## config.mk

```make
export PLATFORM = ihp-sg13g2
export DESIGN_NAME = color_subcarrier_gen
export DESIGN_NICKNAME = d
export VERILOG_FILES = /design/src/rtl/color_subcarrier_gen.sv
export SDC_FILE = /design/constraint.sdc
export NUM_CORES = 1
export LEC_CHECK = 0
export ABC_AREA = 1
export BUFFER_PORTS_ARGS = -buffer_cell sg13g2_buf_1
export CORE_MARGIN = 20
export CORE_UTILIZATION = 45
export CTS_CLUSTER_SIZE = 7
export DETAILED_ROUTE_END_ITERATION = 10
export PLACE_DENSITY = 0.68
export SETUP_SLACK_MARGIN = 0.5
export SYNTH_ARGS = -nofsm -noshare
export SYNTH_HDL_FRONTEND = slang
export SYNTH_SLANG_ARGS = --single-unit
```

## constraint.sdc

```tcl
create_clock -name clk -period 4.7 [get_ports clk]
set_input_delay 0.94 -clock clk [delete_from_list [all_inputs] [get_ports clk]]
set_output_delay 0.94 -clock clk [all_outputs]
set_load 0.01 [all_outputs]
```

## src/rtl/color_subcarrier_gen.sv

```systemverilog
// rtl/color_subcarrier_gen.sv - phase-accumulator 4x colour-subcarrier generator with glitch-free standard switching
// Optional: define COLORCLK_DITHER_EN to dither the phase increment with a 16-bit LFSR.
module color_subcarrier_gen #(
    parameter int unsigned CLK_HZ     = 100000000,
    parameter int          ACC_W      = 32,
    parameter int unsigned F_PAL4X    = 17734475,
    parameter int unsigned F_NTSC4X   = 14318182,
    parameter int unsigned F_PALN4X   = 14328225,
    parameter int          LOCK_WRAPS = 8
) (
    input  logic       clk,
    input  logic       rst,
    input  logic       enable,
    input  logic       mode,
    input  logic       altern,
    output logic       clkcolor4x,
    output logic       clkcolor4x_en,
    output logic       locked,
    output logic [1:0] active_std
);

    // Rounded (F * 2^ACC_W + CLK_HZ/2) / CLK_HZ, done as long division so nothing overflows 64 bits.
    function automatic logic [63:0] calc_inc(input logic [63:0] f_hz);
        logic [63:0] q;
        logic [63:0] r;
        logic [63:0] c;
        c = 64'(CLK_HZ);
        q = f_hz / c;
        r = f_hz % c;
        for (int i = 0; i < ACC_W; i++) begin
            q = q << 1;
            r = r << 1;
            if (r >= c) begin
                r = r - c;
                q = q + 64'd1;
            end
        end
        if (r + (c >> 1) >= c) begin
            q = q + 64'd1;
        end
        return q;
    endfunction

    localparam logic [ACC_W-1:0] INC_PAL  = ACC_W'(calc_inc(64'(F_PAL4X)));
    localparam logic [ACC_W-1:0] INC_NTSC = ACC_W'(calc_inc(64'(F_NTSC4X)));
    localparam logic [ACC_W-1:0] INC_PALN = ACC_W'(calc_inc(64'(F_PALN4X)));
    localparam logic [7:0]       LOCK_CNT = 8'(LOCK_WRAPS);

    localparam logic [1:0] STD_PAL     = 2'b00;
    localparam logic [1:0] STD_NTSC    = 2'b01;
    localparam logic [1:0] STD_PALN    = 2'b10;
    localparam logic [1:0] STD_NTSC443 = 2'b11;

    typedef enum logic [1:0] {
        ST_IDLE,
        ST_SETTLE,
        ST_LOCKED,
        ST_PENDING
    } state_t;

    state_t           state_q, state_d;
    logic [ACC_W-1:0] acc_q, acc_d;
    logic [1:0]       active_std_q, active_std_d;
    logic [7:0]       wrap_cnt_q, wrap_cnt_d;
    logic             clkcolor4x_q, clkcolor4x_d;
    logic             clkcolor4x_en_q, clkcolor4x_en_d;
    logic             locked_q, locked_d;
    logic             mode_meta_q, mode_meta_d, mode_sync_q, mode_sync_d;
    logic             altern_meta_q, altern_meta_d, altern_sync_q, altern_sync_d;

    logic [1:0]       req_std;
    logic [ACC_W-1:0] inc_sel;
    logic [ACC_W-1:0] inc_eff;
    logic [ACC_W:0]   acc_sum;
    logic             carry;
    logic             running;

    assign running = enable && (state_q != ST_IDLE);

    always_comb begin
        mode_meta_d   = mode;
        mode_sync_d   = mode_meta_q;
        altern_meta_d = altern;
        altern_sync_d = altern_meta_q;
        case ({mode_sync_q, altern_sync_q})
            2'b00:   req_std = STD_PAL;
            2'b01:   req_std = STD_PALN;
            2'b10:   req_std = STD_NTSC;
            default: req_std = STD_NTSC443;
        endcase
        // NTSC-4.43 reuses the PAL subcarrier frequency.
        case (active_std_q)
            STD_NTSC: inc_sel = INC_NTSC;
            STD_PALN: inc_sel = INC_PALN;
            default:  inc_sel = INC_PAL;
        endcase
    end

`ifdef COLORCLK_DITHER_EN
    logic [15:0] lfsr_q, lfsr_d;

    always_comb begin
        lfsr_d = lfsr_q;
        if (running) begin
            lfsr_d = {lfsr_q[14:0], lfsr_q[15] ^ lfsr_q[13] ^ lfsr_q[12] ^ lfsr_q[10]};
        end
    end

    always_ff @(posedge clk) begin
        if (rst) begin
            lfsr_q <= 16'hACE1;
        end else begin
            lfsr_q <= lfsr_d;
        end
    end

    assign inc_eff = inc_sel + ACC_W'(lfsr_q[0]);
`else
    assign inc_eff = inc_sel;
`endif

    assign acc_sum = {1'b0, acc_q} + {1'b0, inc_eff};
    assign carry   = acc_sum[ACC_W];

    // Standard changes are only ever applied on a carry, so no output phase is cut short.
    always_comb begin
        state_d      = state_q;
        acc_d        = acc_q;
        active_std_d = active_std_q;
        wrap_cnt_d   = wrap_cnt_q;
        if (!enable) begin
            state_d = ST_IDLE;
            acc_d   = '0;
        end else begin
            case (state_q)
                ST_IDLE: begin
                    acc_d        = '0;
                    active_std_d = req_std;
                    wrap_cnt_d   = '0;
                    state_d      = ST_SETTLE;
                end
                ST_SETTLE: begin
                    acc_d = acc_sum[ACC_W-1:0];
                    if (carry) begin
                        if (req_std != active_std_q) begin
                            active_std_d = req_std;
                            wrap_cnt_d   = '0;
                        end else begin
                            wrap_cnt_d = wrap_cnt_q + 8'd1;
                            if (wrap_cnt_q + 8'd1 == LOCK_CNT) begin
                                state_d = ST_LOCKED;
                            end
                        end
                    end
                end
                ST_LOCKED: begin
                    acc_d = acc_sum[ACC_W-1:0];
                    if (req_std != active_std_q) begin
                        state_d = ST_PENDING;
                    end
                end
                ST_PENDING: begin
                    acc_d = acc_sum[ACC_W-1:0];
                    if (req_std == active_std_q) begin
                        state_d = ST_LOCKED;
                    end else if (carry) begin
                        active_std_d = req_std;
                        wrap_cnt_d   = '0;
                        state_d      = ST_SETTLE;
                    end
                end
                default: begin
                    state_d = ST_IDLE;
                    acc_d   = '0;
                end
            endcase
        end
        locked_d        = (state_d == ST_LOCKED) || (state_d == ST_PENDING);
        clkcolor4x_d    = running ? acc_q[ACC_W-1] : 1'b1;
        clkcolor4x_en_d = running && !clkcolor4x_q && acc_q[ACC_W-1];
    end

    always_ff @(posedge clk) begin
        if (rst) begin
            state_q         <= ST_IDLE;
            acc_q           <= '0;
            active_std_q    <= STD_PAL;
            wrap_cnt_q      <= '0;
            clkcolor4x_q    <= 1'b1;
            clkcolor4x_en_q <= 1'b0;
            locked_q        <= 1'b0;
            mode_meta_q     <= 1'b0;
            mode_sync_q     <= 1'b0;
            altern_meta_q   <= 1'b0;
            altern_sync_q   <= 1'b0;
        end else begin
            state_q         <= state_d;
            acc_q           <= acc_d;
            active_std_q    <= active_std_d;
            wrap_cnt_q      <= wrap_cnt_d;
            clkcolor4x_q    <= clkcolor4x_d;
            clkcolor4x_en_q <= clkcolor4x_en_d;
            locked_q        <= locked_d;
            mode_meta_q     <= mode_meta_d;
            mode_sync_q     <= mode_sync_d;
            altern_meta_q   <= altern_meta_d;
            altern_sync_q   <= altern_sync_d;
        end
    end

    assign clkcolor4x    = clkcolor4x_q;
    assign clkcolor4x_en = clkcolor4x_en_q;
    assign locked        = locked_q;
    assign active_std    = active_std_q;

endmodule
```

# --- Word level (Yosys, flattened, before mapping) ---
# Cells that the tools add are included.
classes:
  add_sub_neg: 2
  eq_ne: 16
  muxes: 21
  bitwise_logic: 2
  n_reduce_logical: 14
op_table:
  columns: ["cell", "n"]
  rows:
  - ["one-hot mux 32 bit (2 select lines)", 1]
  - ["one-hot mux 28 bit (2 select lines)", 1]
  - ["adder 32 x 32 -> 33 bit", 1]
  - ["2-to-1 mux 8 bit", 4]
  - ["one-hot mux 8 bit (3 select lines)", 1]
  - ["2-to-1 mux 2 bit", 11]
  - ["== test 2 bit (second input constant)", 6]
  - ["one-hot mux 2 bit (3 select lines)", 2]
  - ["adder 8 x 1 -> 8 bit (second input constant)", 1]
  - ["== test 8 x 4 -> 1 bit (second input constant)", 1]
  - ["!= test 2 bit (second input constant)", 4]
  - ["one-hot mux 2 bit (4 select lines)", 1]
  - ["== test 2 x 1 -> 1 bit (second input constant)", 3]
  - ["AND reduction 6 bit", 1]
  - ["AND reduction 5 bit", 1]
  - ["zero test 2 bit", 2]
  - ["OR reduction 2 bit", 2]
  - ["logical AND 1 bit", 3]
  - ["nonzero test 3 bit", 1]
  - ["OR reduction 3 bit", 1]
  - ["== test 2 bit", 1]
  - ["!= test 2 bit", 1]
  - ["inverter 1 bit", 2]
  - ["nonzero test 2 bit", 1]
  - ["2 further kinds", 2]
totals:
  regBits: 51
  in_bits: 5
  output_inout_bits: 5
  word_cells: 66

# --- Logic depth before layout (Yosys ltp) ---
# Gate-level depths: netlist of run 1.
depth:
  word_depth: 9
  ltp_mapped: 26
  depth_no_buf: 25

# --- Least setup slack after synthesis of run 1 ---
# OpenSTA, ideal clock, no wires.
synth_path:
  path_type: "register to register"
  from: "register active_std_q[1] (netlist: active_std[1])"
  to: "register wrap_cnt_q[3]"
  setup_time_ps: 124
  arrival_ps: 2031
  required_time_ps: 4576
  setup_slack_ps: 2545
  stages_incl_launch_ff: 26
  n_path_buf: 1
  period_less_slack_ps: 2155
  cell_sequence: "dfrbpq_1 > inv_4 > nand2_2 > nand2_2 > nor2_2 > nor2_2 > nand3_1 > nand2_2 > nand3_1 > nand2_2 > nand2_2 > nand2_2 > nand2_2 > nand2_2 > nand3_1 > nand2_2 > nand2_2 > nand3_1 > nand3_1 > nand2_2 > nand4_1 > nand3_1 > nand2_2 > buf_4 > o21ai_1 > nor2_1"
synth_via:
  elab_chain_cells: 5
  elab_cells_between_ends: 13
  cone_classes: "add/sub (1); eq/ne (7); mux (4); reduce/logical (1)"
synth_rtl:
  columns: ["item", "line", "source"]
  rows:
  - ["start: declaration", "63", "logic [1:0] active_std_q, active_std_d;"]
  - ["start signal: assignment", "199", "active_std_q <= active_std_d;"]
  - ["== test 2 bit / == test 2 x 1 -> 1 bit (equally long branches)", "92", "case (active_std_q)"]
  - ["one-hot mux 28 bit (2 select lines)", "92", null]
  - ["adder 32 x 32 -> 33 bit", "122", "assign acc_sum = {1'b0, acc_q} + {1'b0, inc_eff};"]
  - ["!= test 2 bit (no source line)", null, null]
  - ["AND reduction 5 bit (no source line)", null, null]
  - ["end signal: assignment", "200", "wrap_cnt_q <= wrap_cnt_d;"]
  - ["end: declaration", "64", "logic [7:0] wrap_cnt_q, wrap_cnt_d;"]
# Several ways; a longest one is shown, not always the timed one. The select of a mux whose other input is x is not followed.
# A chain may end at the register's enable or synchronous reset.

# --- Worst setup path in the final report of run 1 ---
layout_path:
  from: "register active_std_q[0] (netlist: active_std[0])"
  to: "register wrap_cnt_q[5]"
# Same word-level chain as after synthesis.

==> results.py, run 1 <==
metrics = {
    "route": {
        "drc": 0,
        "antenna_left": 0,
        "drt_iter0_markers": 107,
        "top_layer": "Metal4",
        "avgRoutedWirePerCell_um": 16.19,
        "dr.pass1.iters": 4,
        "metal4_length_um": 99,
        "totalWireLength_um": 7610,
        "wl_metal3_um": 3109,
        "via_count": 2430,
        "via_per_inst": 5.170,
        "drt-metal2-wl_um": 4401,
    },
    "clock_tree": {
        "clock-sinks": 50,
        "clk_latency_ns": 0.24,
        "clkTransAtPathRegs_ns": 0.05,
        "hold_buffers": 0,
        "clk_path_buf_depth": 2,
        "cts_setup_buffers": 0,
        "htree_levels": 3,
        "cts_tree": "built",
        "cts_resized": 0,
        "cts_buffers": 9,
        "clock_tree.root_cell": "buf_4",
    },
    "floorplanning": {
        "die-area_mm2": 0.02188,
        "die_h_um": 147.9,
        "rows": 27,
        "core_mm2": 0.01097,
        "io_pins": 10,
        "fp.dieW_um": 147.9,
        "n_tap_cell": 0,
        "initial_core_util": 0.4777,
    },
    "synthesis": {
        "yosysSeqAreaShare": 0.4673,
        "yosysWarnings": 1,
        "ys_ff_latch": 50,
        "yosysUniqueCellTypes": 25,
        "synth_area_mm2": 0.005242,
        "avgSynthCellArea_um2": 13.34,
        "synth_cells": 393,
    },
    "worst_setup_path": {
        "crit_type": "flip-flop to flip-flop",
        "start_kind": "flip-flop",
        "cp_max_fo": 8,
        "arrival_ns": 2.84,
        "cpPeakStageDelay_ns": 0.22,
        "cp.required_ns": 4.82,
        "path_delay_family": "simple AND/OR/NAND/NOR gates",
        "crit_top_cell": "nand2_2",
        "crit_buf_inv": 3,
        "end_kind": "flip-flop",
        "slowest_stage": "dfrbpq_1",
    },
    "global_routing": {
        "grt-ovfl-total": 0,
        "gr-usage-all-layers": 0.05203,
        "grt_pass1_wl_um": 13100,
        "antenna_found_initial": 0,
        "grt_pass1_vias": 2418,
        "grt_max_degree": 9,
    },
    "outcome": {
        "status": "finished clean",
    },
    "timing": {
        "final_max_slew_viol_count": 0,
        "rsz0062_at_grt": "no",
        "setup-tns-final_ns": 0,
        "setup_viol": 0,
        "min_period_over_period": 0.5787,
        "skew_ns": 0.009946,
        "fmaxAchievable_mhz": 367.6,
        "tightest_slew_ns": 0.2702,
        "drv_fanout": 0,
        "final_hold_viol_count": 0,
        "relSlewSlack": 0.8922,
        "min_period_ns": 2.720,
    },
    "cells_and_area": {
        "area_delta_synth_final_pct": 11.53,
        "nets": 471,
        "final_util": 0.5327,
        "diodes": 0,
        "drive_above_1_share": 0.05745,
    },
    "pwr": {
        "p_per_area_mw_per_mm2": 143.6,
        "leakagePower_nw": 336.3,
        "ir_drop_v": 0.001400,
    },
    "placed_design": {
        "dp_hpwl_um": 6021,
        "place.gp.congestion": 0.4872,
        "portBuffers": 9,
    },
    "flow_run": {
        "maxCapViolCount": 0,
    },
    "worst_hold_path": {
        "hp-class": "flip-flop to flip-flop",
    },
}
metal layers:
layer	up-vias	track usage
Metal2	1022	0.1372
Metal4	0	0
Metal1	1384	-
Metal5	-	0
Metal3	24	0.07824
cells by family after synthesis:
| family | count (synthesis) | synth area share |
|---|---|---|
| AO/OA/AOI/OAI | 69 | 0.1218 |
| XOR/XNOR | 12 | 0.03323 |
| buffers and inverters | 67 | 0.07442 |
| flip-flops | 50 | 0.4673 |
| other | 1 | 0.001385 |
| AND/OR/NAND/NOR | 194 | 0.3018 |
final timing paths:
check | from | endpoint | slack, ns | cells after the start
max | active_std[0] | wrap_cnt_q[5] | 1.98 | 27
max reg2reg | active_std[0] | wrap_cnt_q[5] | 1.98 | 27
min | clkcolor4x | clkcolor4x_en | 0.26 | 1
min reg2reg | clkcolor4x | clkcolor4x_en | 0.26 | 1
state kept, by name (all words and copies together) (netlist names):
| register | count |
|---|---|
| locked | 1 |
| altern_meta_q | 1 |
| altern_sync_q | 1 |
| clkcolor4x_en | 1 |
| mode_meta_q | 1 |
| wrap_cnt_q | 8 |
| clkcolor4x | 1 |
| mode_sync_q | 1 |
| acc_q | 32 |
| state_q | 1 |
| active_std | 2 |
layout by cell type (no fill, tap or decap), drive strengths merged:
cell type	Yosys	layout
a21o	2	2
a21oi	36	36
a221oi	1	1
and2	3	3
buf	6	28
dfrbpq	50	50
inv	61	67
nand2	76	76
nand2b	3	3
nand3	13	13
nand3b	1	1
nand4	5	5
nor2	64	64
nor2b	12	12
nor3	16	16
nor4	1	1
o21ai	30	30
tiehi	1	50
xnor2	10	10
xor2	2	2
cells in the mapped netlist:
cell,number,area (um^2)
nor2_1,62,450.0
nor3_1,16,145.2
a221oi_1,1,14.52
nand2b_1,3,27.22
a21o_1,2,25.40
o21ai_1,30,272.2
dfrbpq_1,50,2449
buf_1,4,29.03
and2_1,3,27.22
nand4_1,5,54.43
nor2_2,2,21.77
nor2b_1,12,108.9
buf_4,1,14.52
nor4_1,1,10.89
nand2_2,15,163.3
tiehi,1,7.258
a21oi_1,36,326.6
nand3b_1,1,12.70
inv_4,1,10.89
inv_1,60,326.6
nand3_1,13,117.9
buf_2,1,9.072
nand2_1,61,442.7
xor2_1,2,29.03
xnor2_1,10,145.2
metrics by stage:
| step | area, um^2 | worst slack, ns | power, W | hold slack (ns) | cells |
|---|---|---|---|---|---|
| after floorplan | 5597 | 2.545 | 0.0006585 | 0.2464 | 442 |
| after global placement | 5683 | 2.150 | 0.0006726 | 0.2423 | 455 |
| after detailed placement | 5683 | 2.030 | 0.0006742 | 0.2423 | 455 |
| after CTS | 5846 | 1.999 | 0.0008456 | 0.2564 | 470 |
| after global routing | 5846 | 1.682 | 0.0008724 | 0.2665 | 470 |
| final | 5846 | 1.980 | 0.0008395 | 0.2568 | 470 |
layout make-up:
cell class                 instances  area [um^2]
timing repair buffer              19        137.9
clock buffer                       9        130.6
multi-input combinational        275         2395
tie                               50        362.9
inverter                          61        337.5
sequential                        50         2449
fill                             648         5127
clock inverter                     6        32.66
report_power, final:
group          internal (W)  switching [W]  total [W]
combinational     0.0000243      0.0000520  0.0000763
clock             0.0000745      0.0000976   0.000172
sequential         0.000586     0.00000491   0.000591
total              0.000685       0.000155   0.000839
Note: power is estimated with default switching activity, not from simulation.
==> inputs of run 2 (changes only) <==
==> constraint.sdc (replaced) <==
create_clock -name clk -period 2.8 [get_ports clk]
set_input_delay 0.56 -clock clk [delete_from_list [all_inputs] [get_ports clk]]
set_output_delay 0.56 -clock clk [all_outputs]
set_load 0.01 [all_outputs]
==> run 2 against run 1 <==
Combinational power up 95%. Worst hold slack worse by 0.0015 ns. Sequential cell count unchanged. Power up 70%. Via count up 6.3%. Critical endpoint is now active_std[0]. Largest power group unchanged.
==> results.py, run 2 (synthesis results as in run 1) <==
metrics = {
    "outcome": {
        "status": "finished clean",
    },
    "pwr": {
        "p_switching_w": 0.0002687,
        "clkPwrFrac": 0.203,
        "leakagePower_nw": 320.8,
        "comb_power_share": 0.104,
        "ir_drop_v": 0.005630,
        "intPower_w": 0.001162,
        "seq_power_share": 0.694,
        "switching_share": 0.1878,
        "p_per_area_mw_per_mm2": 233.1,
    },
    "placed_design": {
        "dp_hpwl_um": 6050,
        "postPlaceCellArea_mm2": 0.005697,
        "portBuffers": 9,
        "place.gp.congestion": 0.4915,
    },
    "route": {
        "totalWireLength_um": 8373,
        "drt_iter0_markers": 115,
        "drc": 0,
        "avgRoutedWirePerCell_um": 16.81,
        "dr.pass1.iters": 4,
        "via_count": 2583,
        "via_per_inst": 5.187,
        "antenna_left": 0,
    },
    "clock_tree": {
        "clk_latency_ns": 0.24,
        "cts_tree": "built",
        "cts_buffers": 9,
        "hold_buffers": 0,
        "clock-sinks": 50,
        "htree_levels": 3,
        "clock_tree.root_cell": "buf_4",
        "clk_path_buf_depth": 2,
        "clkTransAtPathRegs_ns": 0.05,
    },
    "global_routing": {
        "grt_max_degree": 9,
        "gr-usage-all-layers": 0.05207,
        "grt_pass1_wl_um": 13100,
        "grt_pass1_vias": 2422,
        "grt-ovfl-total": 0,
        "antenna_found_initial": 0,
    },
    "worst_hold_path": {
        "hp-class": "flip-flop to flip-flop",
    },
    "timing": {
        "relSlewSlack": 0.8919,
        "fmaxAchievable_mhz": 455.2,
        "drv_fanout": 0,
        "setup-tns-final_ns": 0,
        "min_period_ns": 2.197,
        "tightest_slew_ns": 0.2712,
        "final_max_slew_viol_count": 0,
        "skew_ns": 0.006813,
        "setup_viol": 0,
        "final_hold_viol_count": 0,
        "min_period_over_period": 0.7846,
        "rsz0062_at_grt": "yes",
    },
    "cells_and_area": {
        "postLayoutCellArea_mm2": 0.006140,
        "final_common_cell": "inv_1",
        "fillers": 645,
        "nets": 499,
        "largest_reg_flops": 32,
        "final_cell_mix": "65 x inv_1, 59 x nor2_1, 52 x nand2_1",
        "area_delta_synth_final_pct": 17.13,
        "drive_above_1_share": 0.09438,
        "diodes": 0,
        "top_register": "acc_q",
    },
    "floorplanning": {
        "fp.dieW_um": 147.9,
        "n_tap_cell": 0,
        "initial_core_util": 0.4777,
        "die-area_mm2": 0.02188,
        "rows": 27,
        "io_pins": 10,
        "core_mm2": 0.01097,
        "die_h_um": 147.9,
    },
    "worst_setup_path": {
        "start_kind": "flip-flop",
        "end_kind": "flip-flop",
        "cp.required_ns": 2.92,
        "cp_max_fo": 4,
        "crit_type": "flip-flop to flip-flop",
        "arrival_ns": 2.31,
    },
    "flow_run": {
        "maxCapViolCount": 0,
    },
}
run 2: metrics by stage:
stage,utilization,setup WS [ns],total power (W),cells,hold slack (ns)
finish,0.5595,0.6030,0.001431,498,0.2552
detailed placement,0.5192,0.3162,0.001134,457,0.2484
CTS,0.5417,0.5131,0.001433,480,0.2618
floorplan,-,0.6448,0.001105,442,0.2464
global route,0.5595,0.3964,0.001489,498,0.2751
global placement,0.5192,0.4599,0.001131,457,0.2436
run 2: power groups by stage:
stage	clock network [W]	registers, W	logic (W)
finish	0.000290	0.000993	0.000149
global route	0.000330	0.000992	0.000167
CTS	0.000307	0.000991	0.000135
detailed placement	0	0.00101	0.000129
global placement	0	0.00101	0.000126
floorplan	0	0.00100	0.000101
run 2: layout make-up:
type | count | area, um^2 | share of cell area
clock buffers | 9 | 130.6 | 0.02128
flip-flops and latches | 50 | 2453 | 0.3995
multi-input cells | 275 | 2439 | 0.3972
clock inverters | 6 | 32.66 | 0.005319
inverters | 61 | 342.9 | 0.05585
tie cells | 50 | 362.9 | 0.05910
repair buffers | 47 | 379.2 | 0.06176
run 2: final timing paths:
kind                               startpoint  slack [ns]             to  cells past startpoint
worst min-delay path               clkcolor4x        0.26  clkcolor4x_en                      1
worst min register to register     clkcolor4x        0.26  clkcolor4x_en                      1
worst max register to register  active_std[1]        0.60  active_std[0]                     25
worst max-delay path            active_std[1]        0.60  active_std[0]                     25
run 2: timing repair:
action,in CTS,in global routing
setup buffers,8,18
gates resized for setup,6,16
endpoints found under the setup margin,12,23
pin swaps,0,15
run 2: metal layers:
layer / wire length, um / GRT usage / vias up / part of all wire
Metal1: - / - / 1440 / -
Metal2: 4667 / 0.1364 / 1099 / 0.56
Metal3: 3512 / 0.07905 / 44 / 0.42
Metal4: 194 / 0 / 0 / 0.023
Metal5: 0 / 0 / - / 0
run 2: critical path, cell delays in order (launching register included):
cell      delay [ns]
dfrbpq_2        0.22
inv_4           0.04
nand2_2         0.08
nand2_2         0.07
nor2_2          0.06
nor2_2          0.07
nand3_1         0.10
nand2_2         0.06
nand3_1         0.12
nand2_2         0.06
nand2_2         0.05
nand2_2         0.04
nand2_2         0.05
nand2_2         0.04
nand3_1         0.10
nand2_2         0.06
nand2_2         0.05
nand3_1         0.05
nand3_1         0.10
nand2_2         0.06
nand4_1         0.13
nand3_1         0.11
buf_2           0.11
nand3_1         0.10
nand2_1         0.07
nor2b_1         0.10
==> inputs of run 3 (changes only) <==
--- a/config.mk
+++ b/config.mk
@@ -11,7 +11,7 @@
 export CORE_UTILIZATION = 45
 export CTS_CLUSTER_SIZE = 7
 export DETAILED_ROUTE_END_ITERATION = 10
-export PLACE_DENSITY = 0.68
+export PLACE_DENSITY = 0.7
 export SETUP_SLACK_MARGIN = 0.5
 export SYNTH_ARGS = -nofsm -noshare
 export SYNTH_HDL_FRONTEND = slang
==> constraint.sdc (replaced) <==
create_clock -name clk -period 1.9 [get_ports clk]
set_input_delay 0.38 -clock clk [delete_from_list [all_inputs] [get_ports clk]]
set_output_delay 0.38 -clock clk [all_outputs]
set_load 0.01 [all_outputs]
==> run 3 against run 2 <==
The run now ends with setup timing unresolved. Combinational power rose by 87%. Critical path depth rose by 2. Register-to-register slack got worse by 0.93 ns. Routed wire length rose by 13%. Core utilization rose by 6.9 points. Worst hold slack got worse by 0.0032 ns. Die area did not move. Highest routed layer unchanged.
==> results.py, run 3 (synthesis results as in run 1) <==
metrics = {
    "outcome": {
        "status": "finished with violations",
        "violations": "setup timing",
    },
    "worst_setup_path": {
        "crit_buf_inv": 17,
        "cp-startpoint": "active_std[1]",
        "slowest_stage": "dfrbpq_2",
        "start_kind": "flip-flop",
        "cpPeakStageDelay_ns": 0.23,
        "cp_max_fo": 4,
        "cp.required_ns": 2.02,
        "reg2reg_from": "active_std[1]",
        "arrival_ns": 2.34,
        "path_delay_family": "buffers and inverters",
        "crit_type": "flip-flop to flip-flop",
        "reg2regPathDepth": 27,
        "r2r-end": "acc_q[10]",
        "crit_top_cell": "buf_1",
        "end_kind": "flip-flop",
        "r2r_slack_ns": -0.32,
    },
    "floorplanning": {
        "die_h_um": 147.9,
        "n_tap_cell": 0,
        "die-area_mm2": 0.02188,
        "io_pins": 10,
        "core_mm2": 0.01097,
        "initial_core_util": 0.4777,
        "fp.dieW_um": 147.9,
        "rows": 27,
    },
    "clock_tree": {
        "cts_buffers": 9,
        "clock-sinks": 50,
        "clock_tree.root_cell": "buf_4",
        "cts_tree": "built",
        "clkTransAtPathRegs_ns": 0.05,
        "clk_path_buf_depth": 2,
        "clk_latency_ns": 0.24,
        "htree_levels": 3,
    },
    "timing": {
        "rsz0062_at_grt": "yes",
        "fin_ws_ns": -0.3230,
        "holdWs_ns": 0.2520,
        "fmaxAchievable_mhz": 449.8,
        "tightest_slew_ns": 0.2454,
        "relSlewSlack": 0.9021,
        "drv_fanout": 0,
        "min_period_over_period": 1.170,
        "skew_ns": 0.005951,
        "final_max_slew_viol_count": 0,
        "min_period_ns": 2.223,
        "final_hold_viol_count": 0,
        "setup-tns-final_ns": -4.985,
        "setup_viol": 28,
    },
    "route": {
        "avgRoutedWirePerCell_um": 16.17,
        "metal4_length_um": 522,
        "drc": 0,
        "via_per_inst": 5.017,
        "wl_metal3_um": 3742,
        "via_count": 2925,
        "antenna_left": 0,
        "drt-metal2-wl_um": 5164,
        "dr.pass1.iters": 4,
        "totalWireLength_um": 9429,
        "drt_iter0_markers": 118,
    },
    "placed_design": {
        "dp_hpwl_um": 6683,
        "place.gp.congestion": 0.4811,
        "portBuffers": 9,
        "placed_cells": 522,
    },
    "pwr": {
        "ir_drop_v": 0.004140,
        "p_per_area_mw_per_mm2": 314.4,
        "leakagePower_nw": 285.1,
    },
    "cells_and_area": {
        "top_register": "acc_q",
        "fillers": 591,
        "diodes": 0,
        "area_delta_synth_final_pct": 31.50,
        "final_util": 0.6281,
        "final_cell_mix": "115 x buf_1, 62 x inv_1, 55 x nor2_1",
        "nets": 584,
        "drive_above_1_share": 0.1355,
        "largest_reg_flops": 32,
        "final_common_cell": "buf_1",
        "instances_no_fill": 583,
    },
    "global_routing": {
        "grt_pass1_vias": 2837,
        "grt_max_degree": 9,
        "gr-usage-all-layers": 0.06095,
        "grt-ovfl-total": 0,
        "antenna_found_initial": 0,
        "grt_pass1_wl_um": 15470,
    },
    "flow_run": {
        "maxCapViolCount": 0,
    },
    "worst_hold_path": {
        "worstHoldStart": "clkcolor4x",
        "hold_depth": 1,
        "hp-class": "flip-flop to flip-flop",
        "min_to": "clkcolor4x_en",
    },
}
## run 3: final cells by class
type / instances / area, um^2 / area share
tie cells: 50 / 362.9 / 0.05265
clock buffers: 9 / 130.6 / 0.01895
multi-input cells: 275 / 2522 / 0.3659
repair buffers: 132 / 1047 / 0.1519
flip-flops and latches: 50 / 2453 / 0.3559
inverters: 61 / 344.7 / 0.05001
clock inverters: 6 / 32.66 / 0.004738
## run 3: worst max-delay path by stage
stage	to	cells after the start
after floorplan	wrap_cnt_q[3]	25
after global placement	wrap_cnt_q[0]	26
after detailed placement	wrap_cnt_q[3]	26
after CTS	wrap_cnt_q[3]	26
after global routing	acc_q[10]	28
final	acc_q[10]	27
## run 3: report_power, final
part / internal, W / switching, W
logic: 0.000117 / 0.000162
clock network: 0.000184 / 0.000242
registers: 0.00145 / 0.0000120
total: 0.00175 / 0.000415
## run 3: timing repair
action,4_1_cts,5_1_grt
setup buffers,35,11
pin swaps,14,13
gates cloned,0,0
setup endpoints to repair,34,36
hold buffers,0,0
gates resized for setup,23,22
## run 3: stage by stage
stage | instance area [um^2] | total power [W] | setup slack, ns
floorplan | 5632 | 0.001632 | -0.1975
global placement | 6211 | 0.001702 | -0.09094
detailed placement | 6211 | 0.001709 | -0.2421
CTS | 6724 | 0.002161 | -0.1959
global route | 6893 | 0.002267 | -0.5566
finish | 6893 | 0.002167 | -0.3230
## run 3: metal layers
layer / up-vias / GRT usage / share of wire
Metal4: 0 / 0 / 0.055
Metal1: 1614 / - / -
Metal3: 84 / 0.09069 / 0.40
Metal5: - / 0 / 0
Metal2: 1227 / 0.1620 / 0.55
